<file path="src/rtl/instr_seq_ctrl_if.sv">
// Handshake/strobe bundle between the instruction sequencer and the datapath.
// The master modport is the sequencer's view; the slave modport is the
// datapath's view (fetch stage, register file, ALU, flags, data memory).
interface instr_seq_ctrl_if #(
  parameter int CNT_W = 16
);
  // Datapath -> sequencer
  logic             halt;
  logic [31:0]      IR;
  logic             ir_valid;
  logic             mem_ready;
  // Sequencer -> datapath
  logic             write_ir;
  logic             write_pc;
  logic             pc_load;
  logic             write_a;
  logic             write_b;
  logic [3:0]       alu_op;
  logic             write_f;
  logic             write_nzcv;
  logic             write_reg;
  logic             rd_src_mem;
  logic             write_lr;
  logic             mem_read;
  logic             mem_write;
  logic             instr_done;
  logic             illegal;
  logic             mem_err;
  logic [CNT_W-1:0] ret_cnt;
  logic [3:0]       state_o;

  modport master (
    input  halt, IR, ir_valid, mem_ready,
    output write_ir, write_pc, pc_load, write_a, write_b, alu_op, write_f,
           write_nzcv, write_reg, rd_src_mem, write_lr, mem_read, mem_write,
           instr_done, illegal, mem_err, ret_cnt, state_o
  );

  modport slave (
    output halt, IR, ir_valid, mem_ready,
    input  write_ir, write_pc, pc_load, write_a, write_b, alu_op, write_f,
           write_nzcv, write_reg, rd_src_mem, write_lr, mem_read, mem_write,
           instr_done, illegal, mem_err, ret_cnt, state_o
  );
endinterface

</file>
<file path="src/rtl/instr_seq_ctrl.sv">
// Multi-cycle fetch/decode/execute sequencer. Moore strobes are decoded from
// the current state (plus IR fields where the strobe depends on the encoding).
// Optional build macro CTRL_MEM_WAIT_EN: MEM_RD/MEM_WR stall on mem_ready and
// abort with a sticky mem_err after WAIT_MAX consecutive not-ready cycles.
module instr_seq_ctrl #(
  parameter int CNT_W    = 16,
  parameter int WAIT_MAX = 15
) (
  input  logic        clk,
  input  logic        rst,
  instr_seq_ctrl_if.master bus
);

  typedef enum logic [3:0] {
    S_IDLE     = 4'd0,
    S_FETCH    = 4'd1,
    S_DECODE   = 4'd2,
    S_EXEC     = 4'd3,
    S_WB       = 4'd4,
    S_MEM_ADDR = 4'd5,
    S_MEM_RD   = 4'd6,
    S_MEM_WB   = 4'd7,
    S_MEM_WR   = 4'd8,
    S_BRANCH   = 4'd9
  } state_t;

  localparam int WAIT_W = $clog2(WAIT_MAX + 1);

  state_t           state, next_state;
  logic             illegal_q, mem_err_q;
  logic [CNT_W-1:0] ret_cnt_q;

  // IR fields
  logic [1:0] ir_class;
  logic [3:0] opcode;
  logic       bit_s_l, bit_u, bit_link;
  assign ir_class = bus.IR[27:26];
  assign opcode   = bus.IR[24:21];
  assign bit_s_l  = bus.IR[20];
  assign bit_u    = bus.IR[23];
  assign bit_link = bus.IR[24];

  // Condition, immediate and register fields belong to the fetch stage/datapath.
  logic unused_ir;
  assign unused_ir = ^{bus.IR[31:28], bus.IR[25], bus.IR[19:0]};

  // Memory wait qualifiers: stall keeps MEM_RD/MEM_WR, timeout aborts them.
  logic mem_stall, mem_timeout;
`ifdef CTRL_MEM_WAIT_EN
  logic [WAIT_W-1:0] wait_cnt;
  logic              at_limit;
  assign at_limit    = (wait_cnt == WAIT_W'(WAIT_MAX - 1));
  assign mem_stall   = !bus.mem_ready && !at_limit;
  assign mem_timeout = !bus.mem_ready && at_limit;

  // Count consecutive not-ready cycles in a memory state; clear on exit.
  always_ff @(posedge clk or posedge rst) begin
    if (rst) begin
      wait_cnt <= '0;
    end else if ((state == S_MEM_RD || state == S_MEM_WR) && mem_stall) begin
      wait_cnt <= wait_cnt + WAIT_W'(1);
    end else begin
      wait_cnt <= '0;
    end
  end
`else
  assign mem_stall   = 1'b0;
  assign mem_timeout = 1'b0;
  logic unused_cfg;
  assign unused_cfg = bus.mem_ready ^ (WAIT_W == 0);
`endif

  // Strobe and next-state decode.
  logic       s_write_ir, s_write_pc, s_pc_load, s_write_a, s_write_b;
  logic       s_write_f, s_write_nzcv, s_write_reg, s_rd_src_mem, s_write_lr;
  logic       s_mem_read, s_mem_write, s_done, set_illegal, set_mem_err;
  logic [3:0] s_alu_op;
  state_t     boundary;

  assign boundary = bus.halt ? S_IDLE : S_FETCH;

  // Next state and Moore strobes for the current state.
  always_comb begin
    // NOTE: every output gets a default before the case so no path leaves one unassigned (no latches).
    next_state   = state;
    s_write_ir   = 1'b0;
    s_write_pc   = 1'b0;
    s_pc_load    = 1'b0;
    s_write_a    = 1'b0;
    s_write_b    = 1'b0;
    s_alu_op     = 4'h0;
    s_write_f    = 1'b0;
    s_write_nzcv = 1'b0;
    s_write_reg  = 1'b0;
    s_rd_src_mem = 1'b0;
    s_write_lr   = 1'b0;
    s_mem_read   = 1'b0;
    s_mem_write  = 1'b0;
    s_done       = 1'b0;
    set_illegal  = 1'b0;
    set_mem_err  = 1'b0;
    unique case (state)
      S_IDLE:     next_state = boundary;
      S_FETCH: begin
        s_write_ir = 1'b1;
        s_write_pc = 1'b1;
        if (bus.ir_valid)  next_state = S_DECODE;
        else if (bus.halt) next_state = S_IDLE;
      end
      S_DECODE: begin
        s_write_a = 1'b1;
        s_write_b = 1'b1;
        unique case (ir_class)
          2'b00: next_state = S_EXEC;
          2'b01: next_state = S_MEM_ADDR;
          2'b10: next_state = S_BRANCH;
          2'b11: begin
            set_illegal = 1'b1;
            next_state  = boundary;
          end
        endcase
      end
      S_EXEC: begin
        s_alu_op     = opcode;
        s_write_f    = 1'b1;
        s_write_nzcv = bit_s_l;
        if (opcode[3:2] == 2'b10) s_done     = 1'b1;
        else                      next_state = S_WB;
      end
      S_WB: begin
        s_write_reg = 1'b1;
        s_done      = 1'b1;
      end
      S_MEM_ADDR: begin
        s_alu_op   = bit_u ? 4'h4 : 4'h2;
        s_write_f  = 1'b1;
        next_state = bit_s_l ? S_MEM_RD : S_MEM_WR;
      end
      S_MEM_RD: begin
        s_mem_read = 1'b1;
        if (mem_timeout) begin
          set_mem_err = 1'b1;
          s_done      = 1'b1;
        end else if (!mem_stall) begin
          next_state = S_MEM_WB;
        end
      end
      S_MEM_WB: begin
        s_write_reg  = 1'b1;
        s_rd_src_mem = 1'b1;
        s_done       = 1'b1;
      end
      S_MEM_WR: begin
        s_mem_write = 1'b1;
        set_mem_err = mem_timeout;
        s_done      = !mem_stall;
      end
      S_BRANCH: begin
        s_pc_load  = 1'b1;
        s_write_lr = bit_link;
        s_done     = 1'b1;
      end
      default:    next_state = S_IDLE;
    endcase
    if (s_done) next_state = boundary;
  end

  // State register, sticky error flags and retired-instruction counter.
  always_ff @(posedge clk or posedge rst) begin
    if (rst) begin
      state     <= S_IDLE;
      illegal_q <= 1'b0;
      mem_err_q <= 1'b0;
      ret_cnt_q <= '0;
    end else begin
      // NOTE: non-blocking assignments so every register samples pre-edge values.
      state <= next_state;
      if (set_illegal) illegal_q <= 1'b1;
      if (set_mem_err) mem_err_q <= 1'b1;
      if (s_done)      ret_cnt_q <= ret_cnt_q + CNT_W'(1);
    end
  end

  assign bus.write_ir   = s_write_ir;
  assign bus.write_pc   = s_write_pc;
  assign bus.pc_load    = s_pc_load;
  assign bus.write_a    = s_write_a;
  assign bus.write_b    = s_write_b;
  assign bus.alu_op     = s_alu_op;
  assign bus.write_f    = s_write_f;
  assign bus.write_nzcv = s_write_nzcv;
  assign bus.write_reg  = s_write_reg;
  assign bus.rd_src_mem = s_rd_src_mem;
  assign bus.write_lr   = s_write_lr;
  assign bus.mem_read   = s_mem_read;
  assign bus.mem_write  = s_mem_write;
  assign bus.instr_done = s_done;
  assign bus.illegal    = illegal_q;
  assign bus.mem_err    = mem_err_q;
  assign bus.ret_cnt    = ret_cnt_q;
  assign bus.state_o    = state;

endmodule

</file>
<file path="src/flat_wrapper.sv">
// flat-port wrapper written by rule: the top's interface ports become plain ports
module instr_seq_ctrl_flat 
#(
  parameter int CNT_W    = 16,
  parameter int WAIT_MAX = 15
)
  (clk, rst, bus_halt, bus_IR, bus_ir_valid, bus_mem_ready, bus_write_ir, bus_write_pc, bus_pc_load, bus_write_a, bus_write_b, bus_alu_op, bus_write_f, bus_write_nzcv, bus_write_reg, bus_rd_src_mem, bus_write_lr, bus_mem_read, bus_mem_write, bus_instr_done, bus_illegal, bus_mem_err, bus_ret_cnt, bus_state_o);
  instr_seq_ctrl_if #(.CNT_W(CNT_W)) bus_i ();
  input  logic clk;
  input  logic rst;
  input wire logic [$bits(bus_i.halt)-1:0] bus_halt;
  input wire logic [$bits(bus_i.IR)-1:0] bus_IR;
  input wire logic [$bits(bus_i.ir_valid)-1:0] bus_ir_valid;
  input wire logic [$bits(bus_i.mem_ready)-1:0] bus_mem_ready;
  output wire logic [$bits(bus_i.write_ir)-1:0] bus_write_ir;
  output wire logic [$bits(bus_i.write_pc)-1:0] bus_write_pc;
  output wire logic [$bits(bus_i.pc_load)-1:0] bus_pc_load;
  output wire logic [$bits(bus_i.write_a)-1:0] bus_write_a;
  output wire logic [$bits(bus_i.write_b)-1:0] bus_write_b;
  output wire logic [$bits(bus_i.alu_op)-1:0] bus_alu_op;
  output wire logic [$bits(bus_i.write_f)-1:0] bus_write_f;
  output wire logic [$bits(bus_i.write_nzcv)-1:0] bus_write_nzcv;
  output wire logic [$bits(bus_i.write_reg)-1:0] bus_write_reg;
  output wire logic [$bits(bus_i.rd_src_mem)-1:0] bus_rd_src_mem;
  output wire logic [$bits(bus_i.write_lr)-1:0] bus_write_lr;
  output wire logic [$bits(bus_i.mem_read)-1:0] bus_mem_read;
  output wire logic [$bits(bus_i.mem_write)-1:0] bus_mem_write;
  output wire logic [$bits(bus_i.instr_done)-1:0] bus_instr_done;
  output wire logic [$bits(bus_i.illegal)-1:0] bus_illegal;
  output wire logic [$bits(bus_i.mem_err)-1:0] bus_mem_err;
  output wire logic [$bits(bus_i.ret_cnt)-1:0] bus_ret_cnt;
  output wire logic [$bits(bus_i.state_o)-1:0] bus_state_o;
  assign bus_i.halt = bus_halt;
  assign bus_i.IR = bus_IR;
  assign bus_i.ir_valid = bus_ir_valid;
  assign bus_i.mem_ready = bus_mem_ready;
  assign bus_write_ir = bus_i.write_ir;
  assign bus_write_pc = bus_i.write_pc;
  assign bus_pc_load = bus_i.pc_load;
  assign bus_write_a = bus_i.write_a;
  assign bus_write_b = bus_i.write_b;
  assign bus_alu_op = bus_i.alu_op;
  assign bus_write_f = bus_i.write_f;
  assign bus_write_nzcv = bus_i.write_nzcv;
  assign bus_write_reg = bus_i.write_reg;
  assign bus_rd_src_mem = bus_i.rd_src_mem;
  assign bus_write_lr = bus_i.write_lr;
  assign bus_mem_read = bus_i.mem_read;
  assign bus_mem_write = bus_i.mem_write;
  assign bus_instr_done = bus_i.instr_done;
  assign bus_illegal = bus_i.illegal;
  assign bus_mem_err = bus_i.mem_err;
  assign bus_ret_cnt = bus_i.ret_cnt;
  assign bus_state_o = bus_i.state_o;
  instr_seq_ctrl #(.CNT_W(CNT_W), .WAIT_MAX(WAIT_MAX)) u_core (.clk(clk), .rst(rst), .bus(bus_i));
endmodule
</file>
<file path="config.mk">
export PLATFORM = ihp-sg13g2
export DESIGN_NAME = instr_seq_ctrl_flat
export DESIGN_NICKNAME = d
export VERILOG_FILES = /design/src/rtl/instr_seq_ctrl_if.sv /design/src/rtl/instr_seq_ctrl.sv /design/src/flat_wrapper.sv
export SDC_FILE = /design/constraint.sdc
export NUM_CORES = 1
export LEC_CHECK = 0
export BUFFER_PORTS_ARGS = -buffer_cell sg13g2_buf_4
export CAP_MARGIN = 0
export CELL_PAD_IN_SITES_DETAIL_PLACEMENT = 0
export CELL_PAD_IN_SITES_GLOBAL_PLACEMENT = 1
export CORE_MARGIN = 20
export CORE_UTILIZATION = 29
export CTS_CLUSTER_SIZE = 6
export DETAILED_ROUTE_END_ITERATION = 7
export PLACE_DENSITY = 0.82
export SYNTH_ARGS = -nofsm -noshare
export SYNTH_HDL_FRONTEND = slang
export SYNTH_SLANG_ARGS = --single-unit
export TNS_END_PERCENT = 30
</file>
<file path="constraint.sdc">
create_clock -name clk -period 1.3 [get_ports clk]
set_input_delay 0 -clock clk [delete_from_list [all_inputs] [get_ports clk]]
set_output_delay 0 -clock clk [all_outputs]
set_load 0.02 [all_outputs]
</file>
==> results of run 1 <==
synthesized netlist by cell type, types with 2 or more instances:
library cell	number
sg13g2_dfrbpq_1	21
sg13g2_nand2b_1	4
sg13g2_nor2b_1	5
sg13g2_nand2_1	12
sg13g2_xnor2_1	17
sg13g2_and4_2	2
sg13g2_buf_4	2
sg13g2_nor3_1	7
sg13g2_a22oi_1	4
sg13g2_and2_1	6
sg13g2_buf_1	6
sg13g2_nand3_1	6
sg13g2_o21ai_1	7
sg13g2_nand4_1	5
sg13g2_nor2_1	9
sg13g2_inv_1	8
sg13g2_a21oi_1	3
through the flow:
| step | util, % | worst slack (ns) | hold slack [ns] |
|---|---|---|---|
| finish | 44.0 | 0.107 | 0.0503 |
| global route | 44.0 | 0.0107 | 0.0478 |
| CTS | 44.0 | 0.102 | 0.0405 |
| detailed placement | 42.2 | 0.121 | 0.179 |
| global placement | 42.2 | 0.138 | 0.174 |
| floorplan | - | 0.0723 | 0.0812 |
flip-flops by register name, indices dropped and copies added (netlist names):
signal and count:
u_core.bus.illegal 1, u_core.bus.state_o 4, u_core.bus.ret_cnt 16
cell type report:
| type | instances | area [sq um] |
|---|---|---|
| multi-input cells | 93 | 956 |
| flip-flops and latches | 21 | 1030 |
| repair buffers | 66 | 846 |
| fillers | 431 | 3770 |
| clock buffers | 5 | 72.6 |
| clock inverters | 3 | 16.3 |
| tie cells | 1 | 7.26 |
| inverters | 8 | 43.5 |
power by group through the flow:
stage / Clock [mW] / Sequential (mW) / Combinational, mW
detailed placement: 0 / 1.13 / 0.945
CTS: 0.296 / 1.12 / 0.955
floorplan: 0 / 1.19 / 0.453
global route: 0.326 / 1.13 / 1.02
finish: 0.285 / 1.12 / 0.934
global placement: 0 / 1.13 / 0.943
logic make-up after synthesis:
group,after synthesis
other cells,1
flops,21
simple gates,59
buf+inv,16
compound gates,16
xor+xnor,18
worst max-delay path, delay by kind of cell, from the launching register on:
family           cells  cell delay, ns
AND/OR/NAND/NOR      4            0.76
XOR/XNOR             1            0.12
flip-flops           1            0.19
repair_timing:
action                                 4_1_cts  5_1_grt
hold buffers                                 2        0
endpoints found under the hold margin        2        0
setup buffers                                0        0
path summary, 6_finish.rpt:
| check | slack, ns | end | from | depth (start not counted) |
|---|---|---|---|---|
| max | 0.11 | u_core.bus.ret_cnt[15] | u_core.bus.ret_cnt[6] | 5 |
| min | 0.05 | u_core.bus.state_o[0] | bus_halt | 4 |
| max reg2reg | 0.11 | u_core.bus.ret_cnt[15] | u_core.bus.ret_cnt[6] | 5 |
| min reg2reg | 0.29 | u_core.bus.illegal | u_core.bus.illegal | 2 |
| max in group asynchronous | 0.87 | u_core.bus.state_o[1] | rst | 3 |
| min in group asynchronous | 0.14 | u_core.bus.ret_cnt[15] | rst | 2 |
routing by layer:
layer / track usage, % / wire, um / vias to the layer above
Metal1: - / - / 583
Metal2: 9.57 / 2210 / 457
Metal3: 7.46 / 2390 / 2
Metal4: 0 / 2 / 0
Metal5: 0 / 0 / -
==> results.txt, run 1 <==
----------------------------------------------------
[Placement]
  Post-place instance area ... 2850 sq um
  Placer Congestion ... ~0.57
  Post-DP HPWL ... between 3000 and 4000 um
  # placed instances ... 187
  Port Buffers ... 48

[Logic synthesis]
  Synthesized-area fraction occupied by and/or/nand/nor cells ... approximately 25%
  Count of warnings emitted by yosys ... 1
  Area share of the leading cell type in the synthesized netlist ... approximately half
  Ranking of synthesized cells by area ... sg13g2_dfrbpq_1 49%, sg13g2_xnor2_1 12%, sg13g2_nand2_1 4.1%
  Xor/xnor cell area share of the yosys netlist ... ~12%
  Complex-gate fraction of the synthesized area ... under 10%
  Post-synth top area cell ... sg13g2_dfrbpq_1
  Mapped Cells ... 131
  Proportion of synthesized chip area in sequential cells ... 48.8%
  Mapped Nets ... approximately 170
  Synthesized area per cell ... 16.1 sq um
  Syn Std Cell Area ... about 2100 sq um
  Count of unique library cells instantiated by Yosys ... 24
  Most common flop cell mapped by yosys ... sg13g2_dfrbpq_1
  Number of synthesized register bits ... 21
  Largest family of logic cells by synthesized area ... simple AND/OR/NAND/NOR gates
  Mux cell area share after synthesis ... 0%

[Timing]
  Slew HR ... approximately nine tenths
  Pin slew with the least headroom to its limit ... about 0.22 ns
  Count of final setup violators ... 0
  Share of the cycle needed by the critical path after routing ... about nine tenths
  Setup_tns ... 0 ns
  Final setup skew ... 0.000766 ns
  RSZ-0062 raised after global routing ... false
  Post-layout minimum cycle time ... about 1.2 ns
  Final hold vios ... 0
  Number of max-slew violations in the final report ... 0
  Maximum frequency from static timing analysis ... ~0.84 GHz
  Pins over their fanout limit ... 0

[Worst setup path]
  Kind of end point of the critical path ... flop
  Largest stage delay, worst path ... between 0.2 and 0.25 ns
  Largest driver fanout on the critical path ... 4
  Cell chain of the critical path ... and4_2 > and4_2 > and4_1 > nand4_1 > xnor2_1
  Cell repeated most along the worst path ... sg13g2_and4_2
  WP data arrival ... 1.26 ns
  Slowest cell on the critical path ... sg13g2_and4_2
  Critical Setup Path Class ... reg -> reg
  CP startpoint kind ... flop
  Required time reported for the critical path endpoint ... 1.37 ns

[Run]
  Max_cap viols ... 0

[Final layout]
  Area of all placed cells without fillers ... roughly 3000 sq um
  Fin nets ... about 230
  Area growth, synth to finish ... 40.9%
  Commonest cells after routing, fill and taps aside ... 53 x sg13g2_buf_4, 21 x sg13g2_dfrbpq_1, 17 x sg13g2_xnor2_1
  Leading cell type in the layout, fill and taps excluded ... sg13g2_buf_4
  Number of cells in the finished layout apart from fillers ... just under 200
  Layout cell share with drive strength beyond 1 ... 28.4%
  Total inserted antenna cells ... 0

[Global route]
  Largest net degree at the start of global routing ... 9
  Number of global-route vias before repair ... 1088
  Initial antenna violation count ... 0
  Wire length of the first global-routing pass ... 7190 um
  Global route total overflow ... 0
  Global router's overall resource usage ... between 4 and 5%

[Floorplanning]
  Effective utilization at floorplan ... between 30% and 40%
  Well-tap cell count ... 0
  # rows ... 21
  Die width ... between 100 and 150 um
  Overall die height ... between 100 and 150 um
  Number of top-level pins ... 76
  Core region area ... roughly 6700 sq um
  DIE AREA ... 15700 sq um

[Clock tree]
  Clock insertion delay at the later pin of the skew report ... around 0.19 ns
  Number of buffers created by CTS ... 5
  Maximum level of the CTS H-tree ... 2
  CTS tree ... done
  Root buffer cell ... sg13g2_buf_4
  Register clock-pin slew on the reported worst setup and hold paths ... approximately 0.040 ns
  Clock sink total ... 21
  Clock Path Buffers ... 2
  CTS resizes ... 0

[Power and ir drop]
  Maximum vdd drop ... approximately 7.8 mV
  Sequential cell fraction of total power ... around 48%
  Leakage power ... approximately 250 nW
  Cell Int Power ... ~1.6 mW
  Reported net switching power ... a little over 700 uW
  P per Cell Area ... around 800 nW/um^2
  Clock power share ... 12.2%
  Comb pwr share ... 39.9%
  Switching Fraction ... between 30 and 40%
  Total Power ... between 2 and 2.5 mW

[Routing]
  Sum of routed wire length over all layers ... around 4600 um
  Initial detailed-routing violation count ... 61
  Antenna-violating nets left ... 0
  Detail-routed net length per standard cell ... approximately 23 um
  Detailed-route DRC error count ... 0
  DR vias ... 1042
  Via-to-Cell Ratio ... about 5.3
  Number of iterations in the first detailed-routing pass ... 4

[Outcome]
  Run status ... finished, final reports clean

[Min path]
  Class of the tightest hold or removal check ... in -> reg

----------------------------------------------------
(Power assumes the default switching activity.)
==> run 2, diff against run 1 <==
Settings changed: BUFFER_PORTS_ARGS -buffer_cell sg13g2_buf_4 to not set, DONT_BUFFER_PORTS set to 1, GPL_TIMING_DRIVEN set to 0, PLACE_DENSITY 0.82 to 0.65.
==> run 2 against run 1 <==
Against the previous run: final area fell by 11%; sequential power rose by 9.8%; combinational power fell by 24%; clock power rose by 3%; cell count fell by 15%; register-to-register slack got worse by 0.08 ns; non-clock buffer count fell by 30; critical endpoint is now u_core.bus.ret_cnt[12]; highest routed layer unchanged.
==> results.txt, run 2 (synthesis gave the netlist of run 1 again) <==
----------------------------------------------------
[Routing]
  Uppermost metal layer occupied by signal nets ... Metal4
  Antenna-violating nets left ... 0 (unchanged)
  Routed wire length on Metal3 ... 2550 um (+6.3%)
  Detailed-route DRC error count ... 0 (unchanged)
  Initial detailed-routing violation count ... 77 (+26%)
  Via-to-Cell Ratio ... 6.31 (+19%)
  Sum of routed wire length over all layers ... 4850 um (+5.2%)
  Detail-routed net length per standard cell ... 29.0 um (+24%)
  Length of routed wiring on Metal2 ... 2140 um (-3.3%)
  DR vias ... 1054 (+1.2%)
  Metal4 wire length ... 163 um (+8100%)
  Number of iterations in the first detailed-routing pass ... 4 (unchanged)

[Global route]
  Number of global-route vias before repair ... 1068 (-1.8%)
  Wire length of the first global-routing pass ... 7390 um (+2.9%)
  Largest net degree at the start of global routing ... 9 (unchanged)
  Global router's overall resource usage ... 4.25% (+0.052 points)
  Initial antenna violation count ... 0 (unchanged)
  Global route total overflow ... 0 (unchanged)

[Placement]
  Post-DP HPWL ... 3760 um (-2.1%)
  Worst Setup Slack post-DPL ... -0.358 ns (-0.479 ns)
  Post-place instance area ... 2170 sq um (-24%)
  Port Buffers ... 0 (-100%)
  Placer Congestion ... 0.577 (+0.66%)

[Timing]
  Final setup skew ... 0.00412 ns (+0.00335 ns)
  Slew HR ... 86.2% (-4.9 points)
  Maximum frequency from static timing analysis ... 0.788 GHz (-6.0%)
  Setup_tns ... 0 ns (unchanged)
  Count of final setup violators ... 0 (unchanged)
  RSZ-0062 raised after global routing ... true
  Final hold vios ... 0 (unchanged)
  Pin slew with the least headroom to its limit ... 0.346 ns (+0.124 ns)
  Number of max-slew violations in the final report ... 0 (unchanged)
  Share of the cycle needed by the critical path after routing ... 97.6% (+5.8 points)
  Post-layout minimum cycle time ... 1.27 ns (+0.0757 ns)
  Setup ws final ... 0.0311 ns (-0.0757 ns)
  Pins over their fanout limit ... 0 (unchanged)

[Power and ir drop]
  P per Cell Area ... 847 nW/um^2 (+7.6%)
  Leakage power ... 271 nW (+7.3%)
  Comb pwr share ... 31.8% (-8.1 points)
  Total Power ... 2.23 mW (-4.8%)
  Clock power share ... 13.2% (+1.0 points)
  Sequential cell fraction of total power ... 55.0% (+7.1 points)
  Cell Int Power ... 1.49 mW (-8.0%)
  Maximum vdd drop ... 9.53 mV (+22%)
  Switching Fraction ... 33.0% (+2.3 points)
  Reported net switching power ... 735 uW (+2.4%)

[Clock tree]
  Clock Path Buffers ... 2 (unchanged)
  Maximum level of the CTS H-tree ... 2 (unchanged)
  CTS tree ... done
  Number of buffers created by CTS ... 5 (unchanged)
  Root buffer cell ... sg13g2_buf_4
  Register clock-pin slew on the reported worst setup and hold paths ... 0.04 ns (about the same)
  Clock insertion delay at the later pin of the skew report ... 0.19 ns (about the same)
  Clock sink total ... 21 (unchanged)

[Worst setup path]
  Critical Setup Path Class ... reg -> reg
  Cell repeated most along the worst path ... sg13g2_buf_8
  Register-to-register setup slack ... 0.03 ns (-0.08 ns)
  WP data arrival ... 1.34 ns (+0.08 ns)
  Required time reported for the critical path endpoint ... 1.37 ns (about the same)
  CP startpoint kind ... flop
  Kind of end point of the critical path ... flop
  Slowest cell on the critical path ... sg13g2_dfrbpq_2
  Cell chain of the critical path ... buf_8 > buf_16 > inv_8 > nand4_1 > a21oi_2 > buf_8 > buf_8 > nand4_1 > xnor2_1
  Largest stage delay, worst path ... 0.22 ns (about the same)
  Largest driver fanout on the critical path ... 6 (+2)

[Final layout]
  Commonest cells after routing, fill and taps aside ... 23 x sg13g2_buf_1, 17 x sg13g2_xnor2_1, 14 x sg13g2_dfrbpq_1
  Fin nets ... 203 (-13%)
  Multi-input gate area ... 996 sq um (+4.2%)
  Final core occ ... 39.0% (-5.1 points)
  Total inserted antenna cells ... 0 (unchanged)
  Area growth, synth to finish ... 24.7%
  Leading cell type in the layout, fill and taps excluded ... sg13g2_buf_1
  Seq. cell area ... 1040 sq um (+1.2%)
  Number of flip-flops in the largest register ... 16 (unchanged)
  Layout cell share with drive strength beyond 1 ... 20.4% (-8.1 points)
  Area of all placed cells without fillers ... 2630 sq um (-11%)
  Filler cell count in the final layout ... 430 (-0.23%)

[Floorplanning]
  Well-tap cell count ... 0 (unchanged)
  Number of top-level pins ... 76 (unchanged)
  # rows ... 21 (unchanged)
  Core region area ... 6740 sq um (unchanged)
  Effective utilization at floorplan ... 31.3% (unchanged)
  Overall die height ... 125 um (unchanged)
  Die width ... 125 um (unchanged)
  DIE AREA ... 15700 sq um (unchanged)

[Min path]
  Class of the tightest hold or removal check ... in -> reg

[Outcome]
  Run status ... finished, final reports clean

[Run]
  Max_cap viols ... 0 (unchanged)

----------------------------------------------------
==> run 2: cell types whose count changed in the layout (fill, tap and decap cells not counted), moves of 3 or more <==
cell                  before  now
sg13g2_dfrbpq_1           21   14
sg13g2_buf_2               0    3
sg13g2_buf_4              53    5
sg13g2_dlygate4sd3_1       2    5
sg13g2_buf_8               0    3
sg13g2_dfrbpq_2            0    7
sg13g2_nand2_1            12    9
sg13g2_nand2_2             0    3
sg13g2_buf_1              16   23
==> run 2: repair_timing <==
action	4_1_cts	5_1_grt
endpoints found under the hold margin	4	0
setup buffers	5	10
hold buffers	5	0
pin swaps	4	7
resized for setup	25	10
setup endpoints to repair	26	18
cloned	0	0
==> run 2: layout make-up <==
cell class,instances,share of cell area [%]
Clock inverter,3,0.621
Inverter,8,2.21
Tie cell,1,0.276
Timing Repair Buffer,28,13.1
Clock buffer,5,2.76
Sequential cell,21,39.6
Buffer,8,3.52
Multi-Input combinational cell,93,37.9
==> run 2: path summary, 6_finish.rpt <==
check                                      startpoint                      to  cells after the start
worst max-delay path            u_core.bus.state_o[3]  u_core.bus.ret_cnt[12]                      9
worst min-delay path                       bus_IR[26]   u_core.bus.state_o[1]                      3
worst max register to register  u_core.bus.state_o[3]  u_core.bus.ret_cnt[12]                      9
worst min register to register  u_core.bus.ret_cnt[6]   u_core.bus.ret_cnt[6]                      1
max in group asynchronous                         rst   u_core.bus.ret_cnt[2]                      3
min in group asynchronous                         rst  u_core.bus.ret_cnt[15]                      2
==> run 2: critical path: cells and delay by family, from the launching register on <==
kind / cells / cell delay, ns
flip-flops: 1 / 0.22
AO/OA/AOI/OAI: 1 / 0.13
XOR/XNOR: 1 / 0.12
buffers and inverters: 5 / 0.35
AND/OR/NAND/NOR: 2 / 0.32
==> run 2: metal layers <==
layer   vias to the layer above  GRT usage [%]
Metal5                        -              0
Metal4                        0              0
Metal3                       35           7.53
Metal2                      495           9.72
Metal1                      524              -
==> run 2: power groups by stage <==
stage | clock network, mW | logic [mW] | registers [mW]
2_1_floorplan | 0 | 0.453 | 1.19
3_3_place_gp | 0 | 0.548 | 1.23
3_5_place_dp | 0 | 0.574 | 1.23
4_1_cts | 0.305 | 0.660 | 1.23
5_1_grt | 0.328 | 0.773 | 1.25
6_report | 0.293 | 0.708 | 1.23
==> run 2: through the flow <==
step / hold WS (ns) / instances
after global placement: 0.0890 / 131
after CTS: 0.00653 / 157
after global routing: 0.0241 / 167
final: 0.0192 / 167
after floorplan: 0.0812 / 131
after detailed placement: 0.0869 / 139
==> run 3, diff against run 2 <==
Settings changed: ABC_AREA set to 1, PLACE_DENSITY 0.65 to 0.66.
==> run 3 against run 2 <==
Against the previous run: first-iteration DRC count fell by 36%; clock skew fell by 0.0016 ns; clock-buffer cell count did not move; hold slack got worse by 0.012 ns; register-to-register slack improved by 0.03 ns; die area fell by 3.3%; largest cell class unchanged.
==> results.txt, run 3 <==
----------------------------------------------------
[Clock tree]
  Clock Path Buffers ... 2 (unchanged)
  Root buffer cell ... sg13g2_buf_4
  Register clock-pin slew on the reported worst setup and hold paths ... 0.04 ns (about the same)
  Clock insertion delay at the later pin of the skew report ... 0.19 ns (about the same)
  Number of buffers created by CTS ... 5 (unchanged)
  Maximum level of the CTS H-tree ... 2 (unchanged)
  CTS tree ... done
  Clock sink total ... 21 (unchanged)

[Logic synthesis]
  Mapped Cells ... 138 (+5.3%)
  Count of unique library cells instantiated by Yosys ... 20 (-17%)
  Number of synthesized register bits ... 21 (unchanged)
  Synthesized area per cell ... 14.5 sq um (-9.6%)
  Syn Std Cell Area ... 2010 sq um (-4.8%)
  Post-synth top area cell ... sg13g2_dfrbpq_1
  Leading cell types by count after synthesis ... 23 x sg13g2_inv_1, 21 x sg13g2_dfrbpq_1, 20 x sg13g2_nor2_1
  Area share of the leading cell type in the synthesized netlist ... 51.3% (+2.5 points)
  Count of warnings emitted by yosys ... 1 (unchanged)
  Mapped Nets ... 175 (+4.2%)
  Proportion of synthesized chip area in sequential cells ... 51.3% (+2.5 points)
  Ranking of synthesized cells by area ... sg13g2_dfrbpq_1 51%, sg13g2_nor2_1 7.2%, sg13g2_inv_1 6.2%
  Most instantiated library cell after synthesis ... sg13g2_inv_1
  Most common flop cell mapped by yosys ... sg13g2_dfrbpq_1

[Timing]
  Maximum frequency from static timing analysis ... 0.805 GHz (+2.1%)
  Final setup skew ... 0.00251 ns (-0.00161 ns)
  Pin slew with the least headroom to its limit ... 0.360 ns (+0.0137 ns)
  Slew HR ... 85.7% (-0.55 points)
  Final hold vios ... 0 (unchanged)
  Number of max-slew violations in the final report ... 0 (unchanged)
  Count of final setup violators ... 0 (unchanged)
  RSZ-0062 raised after global routing ... true
  Post-layout minimum cycle time ... 1.24 ns (-0.0262 ns)
  Share of the cycle needed by the critical path after routing ... 95.6% (-2.0 points)
  Pins over their fanout limit ... 0 (unchanged)
  Final-layout worst hold slack ... 0.00728 ns (-0.0119 ns)

[Floorplanning]
  Well-tap cell count ... 0 (unchanged)
  Effective utilization at floorplan ... 30.6% (-0.64 points)
  Number of top-level pins ... 76 (unchanged)
  Core region area ... 6550 sq um (-2.8%)
  DIE AREA ... 15200 sq um (-3.3%)
  Overall die height ... 123 um (-1.7%)
  # rows ... 21 (unchanged)
  Die width ... 123 um (-1.7%)

[Final layout]
  Number of flip-flops in the largest register ... 16 (unchanged)
  Total inserted antenna cells ... 0 (unchanged)
  Filler cell count in the final layout ... 447 (+4.0%)
  Commonest cells after routing, fill and taps aside ... 26 x sg13g2_inv_1, 19 x sg13g2_nor2_1, 13 x sg13g2_dfrbpq_1
  Layout cell share with drive strength beyond 1 ... 13.8% (-6.5 points)
  Leading cell type in the layout, fill and taps excluded ... sg13g2_inv_1
  Multi-input gate area ... 844 sq um (-15%)
  Area growth, synth to finish ... 13.1%
  Fin nets ... 195 (-3.9%)
  Seq. cell area ... 1040 sq um (+0.17%)

[Worst setup path]
  Required time reported for the critical path endpoint ... 1.37 ns (about the same)
  Cell family with the largest share of critical-path delay ... simple AND/OR/NAND/NOR gates
  Largest driver fanout on the critical path ... 7 (+1)
  Cell chain of the critical path ... nand2_2 > inv_2 > nand4_1 > nand2_2 > nand3_1 > nor2b_2 > nand3_1 > nand2_1
  Kind of end point of the critical path ... flop
  WP data arrival ... 1.31 ns (-0.03 ns)
  Critical Setup Path Class ... reg -> reg
  Number of buffer and inverter stages on the critical path ... 1 (-4)
  CP startpoint kind ... flop
  Slowest cell on the critical path ... sg13g2_dfrbpq_2
  Largest stage delay, worst path ... 0.27 ns (+0.05 ns)

[Power and ir drop]
  Leakage power ... 273 nW (+0.89%)
  Total Power ... 1.99 mW (-11%)
  P per Cell Area ... 875 nW/um^2 (+3.3%)
  Maximum vdd drop ... 2.04 mV (-79%)

[Global route]
  Global router's overall resource usage ... 4.09% (-0.16 points)
  Largest net degree at the start of global routing ... 9 (unchanged)
  Global route total overflow ... 0 (unchanged)
  Wire length of the first global-routing pass ... 6790 um (-8.2%)
  Number of global-route vias before repair ... 984 (-7.9%)
  Initial antenna violation count ... 0 (unchanged)

[Routing]
  Number of iterations in the first detailed-routing pass ... 4 (unchanged)
  Routed wire length on Metal3 ... 1620 um (-36%)
  DR vias ... 916 (-13%)
  Via-to-Cell Ratio ... 5.76 (-8.7%)
  Initial detailed-routing violation count ... 49 (-36%)
  Metal4 wire length ... 12 um (-93%)
  Length of routed wiring on Metal2 ... 2670 um (+25%)
  Antenna-violating nets left ... 0 (unchanged)
  Detail-routed net length per standard cell ... 27.1 um (-6.8%)
  Uppermost metal layer occupied by signal nets ... Metal4
  Sum of routed wire length over all layers ... 4300 um (-11%)
  Detailed-route DRC error count ... 0 (unchanged)

[Placement]
  Port Buffers ... 0 (unchanged)
  Placer Congestion ... 0.504 (-13%)
  Post-DP HPWL ... 3490 um (-7.2%)

[Min path]
  Class of the tightest hold or removal check ... in -> reg

[Outcome]
  Run status ... finished, final reports clean

[Run]
  Max_cap viols ... 0 (unchanged)

----------------------------------------------------
-- run 3: worst paths after layout --
| check | from | to | slack, ns | cells after the start |
|---|---|---|---|---|
| min in group asynchronous | rst | u_core.bus.ret_cnt[9] | 0.07 | 2 |
| worst min register to register | u_core.bus.ret_cnt[3] | u_core.bus.ret_cnt[3] | 0.32 | 1 |
| worst min-delay path | bus_halt | u_core.bus.state_o[0] | 0.007 | 3 |
| worst max-delay path | u_core.bus.state_o[0] | u_core.bus.ret_cnt[15] | 0.06 | 8 |
| max in group asynchronous | rst | u_core.bus.ret_cnt[2] | 0.93 | 3 |
| worst max register to register | u_core.bus.state_o[0] | u_core.bus.ret_cnt[15] | 0.06 | 8 |
-- run 3: tightest hold or removal path: stages --
cell	delay (ns)
sg13g2_nor2_1	0.02
sg13g2_a21oi_1	0.08
sg13g2_nand2_1	0.06
-- run 3: timing repair --
action | in CTS | in global routing
endpoints found under the hold margin | 3 | 0
pin swaps | 1 | 2
endpoints found under the setup margin | 14 | 15
setup buffers | 3 | 0
hold buffers | 5 | 0
resized for setup | 2 | 10
gates cloned | 1 | 0
-- run 3: cell type report --
cell class | instances | area share (%)
Clock buffer | 5 | 3.20
Timing Repair Buffer | 12 | 5.84
Clock inverter | 3 | 0.719
Sequential cell | 21 | 46.0
Inverter | 24 | 5.84
Multi-Input combinational cell | 90 | 37.2
Tie cell | 1 | 0.320
Buffer | 3 | 0.959
-- run 3: layer usage --
layer | GRT usage, % | vias up
Metal1 | - | 485
Metal2 | 11.6 | 423
Metal3 | 5.54 | 8
Metal4 | 0 | 0
Metal5 | 0 | -
-- run 3: cells by family after synthesis --
kind of cell / after synthesis / synth area share [%]
compound gates: 16 / 7.41
xor+xnor: 9 / 6.51
buf+inv: 27 / 7.69
flops: 21 / 51.3
other cells: 1 / 0.362
simple gates: 64 / 26.8
-- run 3: power breakdown --
part           internal, mW  switching, mW
clock                 0.148          0.141
sequential             1.07          0.190
combinational         0.141          0.296
-- run 3: metrics by stage --
stage | TNS (ns) | util, % | cells | instance area [sq um] | worst slack, ns
CTS | 0 | 34.2 | 159 | 2240 | 0.0214
global placement | -0.717 | 30.6 | 138 | 2010 | -0.154
detailed placement | -0.841 | 31.1 | 142 | 2040 | -0.156
finish | 0 | 34.6 | 159 | 2270 | 0.0573
floorplan | 0 | - | 138 | 2010 | 0.123
global route | -0.170 | 34.6 | 159 | 2270 | -0.0647
